$ cat config.mk
export PLATFORM = asap7
export DESIGN_NAME = pipearch_writepack
export DESIGN_NICKNAME = d
export VERILOG_FILES = /design/src/rtl/pipearch_writepack.sv
export SDC_FILE = /design/constraint.sdc
export NUM_CORES = 2
export LEC_CHECK = 0
export BUFFER_PORTS_ARGS = -buffer_cell BUFx2_ASAP7_75t_R
export CORE_UTILIZATION = 45
export CORNER = TC
export CTS_CLUSTER_DIAMETER = 40
export CTS_CLUSTER_SIZE = 8
export DETAILED_ROUTE_END_ITERATION = 16
export PLACE_DENSITY = 0.66
export SLEW_MARGIN = 20
export SYNTH_ARGS = -nofsm -noshare
export SYNTH_HDL_FRONTEND = slang
export SYNTH_SLANG_ARGS = --single-unit
$ cat constraint.sdc
# times in ps, capacitances in fF
create_clock -name clk -period 544 [get_ports clk]
set_input_delay 81.6 -clock clk [delete_from_list [all_inputs] [get_ports clk]]
set_output_delay 81.6 -clock clk [all_outputs]
set_load 0.5 [all_outputs]
$ cat src/rtl/pipearch_writepack.sv
// ---------------------------------------------------------------------------
// pipearch_writepack
//
// Upstream producer for the write-forward stage. Narrow words arrive on a
// valid/ready handshake and are packed WORDS_PER_LINE at a time into one line.
// Each completed line is issued as a single-cycle write (wf_we) to the
// write-forward port. An operation is started by op_start and completes with
// a one-cycle op_done pulse.
//
// Ports:
//   clk           rising-edge clock
//   reset         asynchronous, active-low reset
//   op_start      start pulse, only honoured while idle
//   op_done       one-cycle completion pulse
//   regs[0]       [15:0] lines per iteration, [31:16] iteration count
//   regs[1]       [ADDR_WIDTH-1:0] base address, [31] fifobram select
//   in_valid      input word valid
//   in_data       input word
//   in_ready      block accepts a word this cycle
//   wf_we         line write strobe, one cycle per line
//   wf_waddr      line address (base + line index, wraps)
//   wf_wdata      packed line, word 0 in the LSBs
//   wf_wfifobram  fifobram select latched at op_start
// ---------------------------------------------------------------------------
module pipearch_writepack #(
  parameter  int WORD_WIDTH     = 32,
  parameter  int WORDS_PER_LINE = 16,
  parameter  int ADDR_WIDTH     = 16,
  localparam int LINE_WIDTH     = WORD_WIDTH * WORDS_PER_LINE
) (
  input  logic                  clk,
  input  logic                  reset,
  input  logic                  op_start,
  output logic                  op_done,
  input  logic [31:0]           regs [2],
  input  logic                  in_valid,
  input  logic [WORD_WIDTH-1:0] in_data,
  output logic                  in_ready,
  output logic                  wf_we,
  output logic [ADDR_WIDTH-1:0] wf_waddr,
  output logic [LINE_WIDTH-1:0] wf_wdata,
  output logic                  wf_wfifobram
);

  localparam int WCW = $clog2(WORDS_PER_LINE);

  typedef enum logic [1:0] {
    IDLE   = 2'd0,
    PACK   = 2'd1,
    FINISH = 2'd2
  } state_t;

  state_t state, state_nxt;

  logic [15:0]           num_lines;
  logic [15:0]           num_iters;
  logic [ADDR_WIDTH-1:0] base_addr;
  logic                  fifobram_sel;
  logic [WCW-1:0]        word_cnt;
  logic [15:0]           line_cnt;
  logic [15:0]           iter_cnt;
  logic [LINE_WIDTH-1:0] line_buf;
  logic [LINE_WIDTH-1:0] line_nxt;
  logic [ADDR_WIDTH-1:0] waddr_nxt;

  logic start_op;
  logic accept;
  logic word_last;
  logic line_last;
  logic iter_last;

  // Only the address bits and the select bit of regs[1] are meaningful.
  logic unused_regs;
  assign unused_regs = ^regs[1][30:ADDR_WIDTH];

  assign word_last = (word_cnt == WCW'(WORDS_PER_LINE - 1));
  assign line_last = (line_cnt == num_lines - 16'd1);
  assign iter_last = (iter_cnt == num_iters - 16'd1);
  assign waddr_nxt = base_addr + ADDR_WIDTH'(line_cnt);

  // Line under construction with the current input word merged in; this is
  // what gets written out when the last word of a line is accepted.
  always_comb begin
    line_nxt = line_buf;
    line_nxt[word_cnt*WORD_WIDTH +: WORD_WIDTH] = in_data;
  end

  // State register.
  always_ff @(posedge clk or negedge reset) begin
    if (!reset) begin
      state <= IDLE;
    end else begin
      state <= state_nxt;
    end
  end

  // Next-state and handshake/control outputs. A zero line or iteration count
  // skips packing and goes straight to FINISH so op_done still pulses.
  always_comb begin
    state_nxt = state;
    in_ready  = 1'b0;
    op_done   = 1'b0;
    start_op  = 1'b0;
    accept    = 1'b0;
    case (state)
      IDLE: begin
        if (op_start) begin
          start_op = 1'b1;
          if (regs[0][15:0] == 16'd0 || regs[0][31:16] == 16'd0) begin
            state_nxt = FINISH;
          end else begin
            state_nxt = PACK;
          end
        end
      end
      PACK: begin
        in_ready = 1'b1;
        accept   = in_valid;
        if (accept && word_last && line_last && iter_last) begin
          state_nxt = FINISH;
        end
      end
      FINISH: begin
        op_done   = 1'b1;
        state_nxt = IDLE;
      end
      default: state_nxt = IDLE;
    endcase
  end

  // Datapath: operand latching, word packing, line/iteration counting and the
  // registered write port. Write outputs only change when a line is issued.
  always_ff @(posedge clk or negedge reset) begin
    if (!reset) begin
      num_lines    <= '0;
      num_iters    <= '0;
      base_addr    <= '0;
      fifobram_sel <= 1'b0;
      word_cnt     <= '0;
      line_cnt     <= '0;
      iter_cnt     <= '0;
      line_buf     <= '0;
      wf_we        <= 1'b0;
      wf_waddr     <= '0;
      wf_wdata     <= '0;
      wf_wfifobram <= 1'b0;
    end else begin
      wf_we <= 1'b0;
      if (start_op) begin
        num_lines    <= regs[0][15:0];
        num_iters    <= regs[0][31:16];
        base_addr    <= regs[1][ADDR_WIDTH-1:0];
        fifobram_sel <= regs[1][31];
        word_cnt     <= '0;
        line_cnt     <= '0;
        iter_cnt     <= '0;
        line_buf     <= '0;
      end
      if (accept) begin
        line_buf <= line_nxt;
        word_cnt <= word_cnt + WCW'(1);
        if (word_last) begin
          wf_we        <= 1'b1;
          wf_wdata     <= line_nxt;
          wf_waddr     <= waddr_nxt;
          wf_wfifobram <= fifobram_sel;
          if (line_last) begin
            line_cnt <= '0;
            iter_cnt <= iter_cnt + 16'd1;
          end else begin
            line_cnt <= line_cnt + 16'd1;
          end
        end
      end
    end
  end

endmodule

# After elaboration in Yosys (flattened, before gate mapping)
# Index checks and enable logic that the tools add are counted.
# Widths: inputs -> output; s select.
[totals] reg_bits=1129 in_bits=100 output_inout_bits=532 wordCells=63
[op_classes] n_addsub=7 n_eq_ne=7 n_shift=2 muxes=24 n_reduce_logical=10
[op_table] operator="$mux 512" count=2
[op_table] operator="$bwmux 512" count=1
[op_table] operator="$shift 32x34->512 const A" count=1
[op_table] operator="$shiftx 32x34->512" count=1
[op_table] operator="$mux 16" count=8
[op_table] operator="$neg 9->34" count=1
[op_table] operator="$add 16x1->16 const B" count=2
[op_table] operator="$eq 16x16->1" count=2
[op_table] operator="$logic_not 16->1" count=2
[op_table] operator="$sub 16x1->16 const B" count=2
[op_table] operator="$add 16x16->16" count=1
[op_table] operator="$mux 4" count=2
[op_table] operator="$mux 1" count=7
[op_table] operator="$mux 2" count=3
[op_table] operator="$add 4x1->4 const B" count=1
[op_table] operator="$eq 4x4->1 const B" count=1
[op_table] operator="$ne 2x2->1 const B" count=2
[op_table] operator="$pmux 2 s2" count=1
[op_table] operator="$reduce_and 2->1" count=2
[op_table] operator="$logic_and 1x1->1" count=3
[op_table] operator="$eq 2x1->1 const B" count=1
[op_table] operator="$eq 2x2->1 const B" count=1
[op_table] operator="$logic_not 2->1" count=1
[op_table] operator="$reduce_bool 2->1" count=1
[op_table] operator="$logic_or 1x1->1" count=1

# Longest topological paths before layout
[logic_depth] ltp_word=6 mapped_depth=11 depth_no_buf=10

# Least setup slack after synthesis
# No wires, ideal clock.
[synth_timing] path_type="reg-to-reg" startpoint="reg num_lines[3]" endpoint="reg iter_cnt[12]" setup_ps=28.1 arrival_time_ps=418.6 required_ps=515.9 setup_slack_ps=97.2 stages_incl_launch_ff=10 path_buffers=1 period_less_slack_ps=446.8 cell_sequence="DFFASRHQNx1 AND5x2 AND5x2 XNOR2x2 AO221x1 OR5x1 OR2x2 BUFx3 AO21x1 OAI21x1"
[synth_between] elab_chain_cells=5
[synth_lines] item="start, declared" line="55" text="logic [15:0] num_lines;"
[synth_lines] item="start signal, assigned" line="150" text="num_lines <= regs[0][15:0];"
[synth_lines] item="$sub 16x1->16" line="77" text="assign line_last = (line_cnt == num_lines - 16'd1);"
[synth_lines] item="$eq 16x16->1" line="77"
[synth_lines] item="$mux 16" line="167" text="if (line_last) begin"
[synth_lines] item="$mux 16" line="162" text="if (word_last) begin"
[synth_lines] item="$mux 16" line="159" text="if (accept) begin"
[synth_lines] item="end signal, assigned" line="169" text="iter_cnt <= iter_cnt + 16'd1;"
[synth_lines] item="end, declared" line="61" text="logic [15:0] iter_cnt;"
# No other way between the ends.
# A chain may end at the register's enable or synchronous reset.

# Worst setup path in the final report
[layout_timing] startpoint="reg state[0]" endpoint="reg line_buf[319]"
[layout_between] elab_chain_cells=3 word_cells_on_any_way=6 cone_classes="eq/ne: 1; mux: 3; reduce/logical: 2"
[layout_lines] item="start, declared" line="53" text="state_t state, state_nxt;"
[layout_lines] item="start signal, assigned" line="93" text="state <= state_nxt;"
[layout_lines] item="$eq 2x1->1 / $logic_not 2->1 (equally long branches)" line="105" text="case (state)"
[layout_lines] item="$mux 1" line="105"
[layout_lines] item="$mux 512 / $reduce_bool 2->1 (equally long branches)"
[layout_lines] item="end signal, assigned" line="160" text="line_buf <= line_nxt;"
[layout_lines] item="end, declared" line="62" text="logic [LINE_WIDTH-1:0] line_buf;"
# Parallel ways exist; a longest one is shown, timed or not.

==> impl_metrics.ini <==
[route]
route.m3.wl_um = 10300
vias = 56600
vias_per_cell = 8.16
drt_pass1_iterations = 5
wl_m2_um = 7220
first_iter_violations = 1973
routed_wl_um = 21500
drc_errors = 0
ant_nets = 0
wl_per_cell_um = 3.11
m4_wirelength_um = 3350

[worst_setup_path]
critical_path_arrival_ps = 602
reg2reg_from = state[0]
crit_required_ps = 638
setup.worst_path.class = register to register
r2r_setup_slack_ps = 37
path_max_fanout = 160
worst_r2r_path_depth = 7
r2r_end = line_buf[319]
worstSetupEndpointType = register
worstSetupStartpointType = register

[job]
drv_cap = 0

[place]
portBuffers = 616
dp_hpwl_um = 13800
dp_cells = 6639
gp_congestion = 0.574

[floorplanning]
rows = 151
die_area_sq_mm = 0.00186
die_h_um = 43.1
start_util = 0.454
pin_count = 632
coreArea_sq_mm = 0.00167
die_x_um = 43.1

[timing]
tns_ps = 0
finClkSkew_ps = 19.2
worst_hold_slack_ps = 10.6
slew_headroom = 0.114
hold_violations = 0
slew_viol_final = 0
rsz0062_at_grt = no
fin_crit_sh = 0.933
layout_min_cycle_time_ps = 507
worst_pin_slew_ps = 283
fmax_mhz = 1970
setup_viol = 0

[grt]
grt_max_degree = 161
grt_first_pass_wirelength_um = 31000
grt_use_total = 0.135
first_global_vias = 48500
overflow = 0

[pwr]
irDropWorstVdd_mv = 4.12
power.internal_mw = 6.38
pwr-share-clk = 0.337
power_mw = 9.33
switchingPower_mw = 2.96
swShare = 0.317
power.density_mw_per_mm2 = 10300
power_leakage_nw = 719
p_comb_frac = 0.250
power_frac_seq = 0.412

[cells_and_area]
area_growth_pct = 19.3
final_nets = 6636
final_cell_mix = 1,097 x DFFASRHQNx1, 1,097 x TIEHIx1, 925 x INVx1
post-route-util = 0.542
layout-drive-gt1-share = 0.252
n_antenna_cell = 0
final-instance-count-excl-fill = 6928

[clocking]
cts.sinks = 1097
ctsLongestPathBuffers = 3
htree_levels = 4
clk_latency_ps = 128
cts_resized = 0
tritoncts = done
post-cts-setup-buffers = 0
cts-buffers-inserted = 155
cts-root-buf = BUFx8
path_clk_slew_ps = 10

[yosys]
synthCells = 4925
syn_area_sq_um = 760
synthArstFlopShare = 1.00
synth_fa_ha_area_frac = 0.00165
seq_area_frac_synth = 0.547
synthDistinctLibCells = 40
synth_compound_area_frac = 0.231
ys_seq_elements = 1097
ys_warn_count = 1
synth_comb_area_leader = compound AO/OA/AOI/OAI gates
synth_flop_cell = DFFASRHQNx1
synthXorXnorAreaFrac = 0.0139
syn_area_per_cell_sq_um = 0.154
synth_simple_gate_area_frac = 0.104

[run_status]
outcome = completed

[worst_hold_path]
hold_depth = 2
hold_end = line_buf[31]
hp-class = input pin to register
hp-start = in_data[31]
==> state kept, by name, summed over array words and instances (netlist names) <==
| signal | cells |
|---|---|
| state | 2 |
| wf_waddr | 16 |
| wf_we | 1 |
| line_cnt | 16 |
| num_lines | 16 |
| wf_wfifobram | 1 |
| base_addr | 16 |
| wf_wdata | 512 |
| iter_cnt | 16 |
| fifobram_sel | 1 |
| num_iters | 16 |
| line_buf | 480 |
| word_cnt | 4 |
==> how the worst max path moves through the flow <==
| stage | endpoint | slack, ps | depth (start not counted) | from |
|---|---|---|---|---|
| floorplan | iter_cnt[12] | 97 | 9 | num_lines[3] |
| global placement | iter_cnt[15] | 72 | 8 | num_lines[3] |
| detailed placement | iter_cnt[15] | 66 | 8 | num_lines[3] |
| CTS | iter_cnt[10] | 46 | 8 | num_lines[3] |
| global route | line_buf[319] | 14 | 7 | state[0] |
| finish | line_buf[319] | 37 | 7 | state[0] |
==> critical path, cell delays in order, from the launching register on <==
cell and delay (ps):
DFFASRHQNx1 71, INVx1 30, AND3x1 73, BUFx6f 44
BUFx6f 57, AO21x1 37, BUFx3 42, AO32x1 42
==> routing by layer <==
layer | vias up | track usage | share of wire
M7 | - | 0 | 0
M6 | 0 | 0 | 0.00060
M5 | 5 | 0.0275 | 0.032
M4 | 647 | 0.0482 | 0.16
M3 | 5035 | 0.262 | 0.48
M2 | 32000 | 0.332 | 0.34
M1 | 18900 | - | -
==> cell type report <==
type	count	area, sq um
Timing Repair Buffer	853	68.5
Clock inverter	9	3.25
Tap cell	378	11.0
Sequential cell	1097	416
Fill cell	8282	767
Clock buffer	163	51.9
Tie cell	1097	48.0
Multi-Input combinational cell	2401	267
Inverter	930	40.8
==> per-stage QoR <==
| step | setup WS (ps) | instance area, sq um |
|---|---|---|
| after CTS | 46.5 | 903 |
| after detailed placement | 66.0 | 840 |
| after global routing | 13.7 | 907 |
| final | 36.5 | 907 |
| after global placement | 71.6 | 840 |
| after floorplan | 97.2 | 808 |
==> power groups by stage <==
stage	logic [mW]	clock network [mW]	registers [mW]
after floorplan	1.55	0	3.71
after global placement	2.28	0	3.87
after detailed placement	2.30	0	3.87
after CTS	2.32	3.15	3.84
after global routing	2.47	3.24	3.89
final	2.34	3.15	3.85
==> timing repair <==
item / 4_1_cts / 5_1_grt
setup endpoints to repair: 0 / 0
hold buffers: 104 / 1
endpoints found under the hold margin: 127 / 12
==> Yosys cell counts, types with 3 or more instances <==
| master | instances | area share |
|---|---|---|
| INVx1 | 930 | 0.054 |
| XNOR2x2 | 41 | 0.0087 |
| AND4x1 | 11 | 0.0015 |
| OR4x1 | 14 | 0.0019 |
| OAI21x1 | 32 | 0.0049 |
| OR3x1 | 21 | 0.0024 |
| AO221x1 | 10 | 0.0019 |
| AND5x1 | 199 | 0.031 |
| NAND2x1 | 264 | 0.030 |
| NOR2x1 | 63 | 0.0072 |
| OA21x2 | 41 | 0.0055 |
| AO21x1 | 148 | 0.017 |
| AND5x2 | 3 | 0.0012 |
| OA211x2 | 292 | 0.045 |
| BUFx3 | 4 | 0.00046 |
| AOI21x1 | 486 | 0.075 |
| NAND3x1 | 8 | 0.0017 |
| AND3x1 | 30 | 0.0035 |
| OR5x1 | 7 | 0.0011 |
| MAJx2 | 8 | 0.0014 |
| BUFx6f | 5 | 0.00096 |
| OR2x2 | 109 | 0.013 |
| AND2x2 | 87 | 0.010 |
| OAI22x1 | 132 | 0.025 |
| AO32x1 | 354 | 0.054 |
| DFFASRHQNx1 | 1097 | 0.55 |
| BUFx2 | 487 | 0.047 |
| XOR2x2 | 25 | 0.0053 |
| NOR3x1 | 3 | 0.00063 |
==> cell families after synthesis <==
| family | Yosys count |
|---|---|
| AO/OA/AOI/OAI | 1507 |
| XOR/XNOR | 66 |
| flip-flops | 1097 |
| other | 1 |
| adder cells (fa/ha/maj) | 9 |
| AND/OR/NAND/NOR | 819 |
| buffers and inverters | 1426 |
Power figures use the tool's default switching activity.
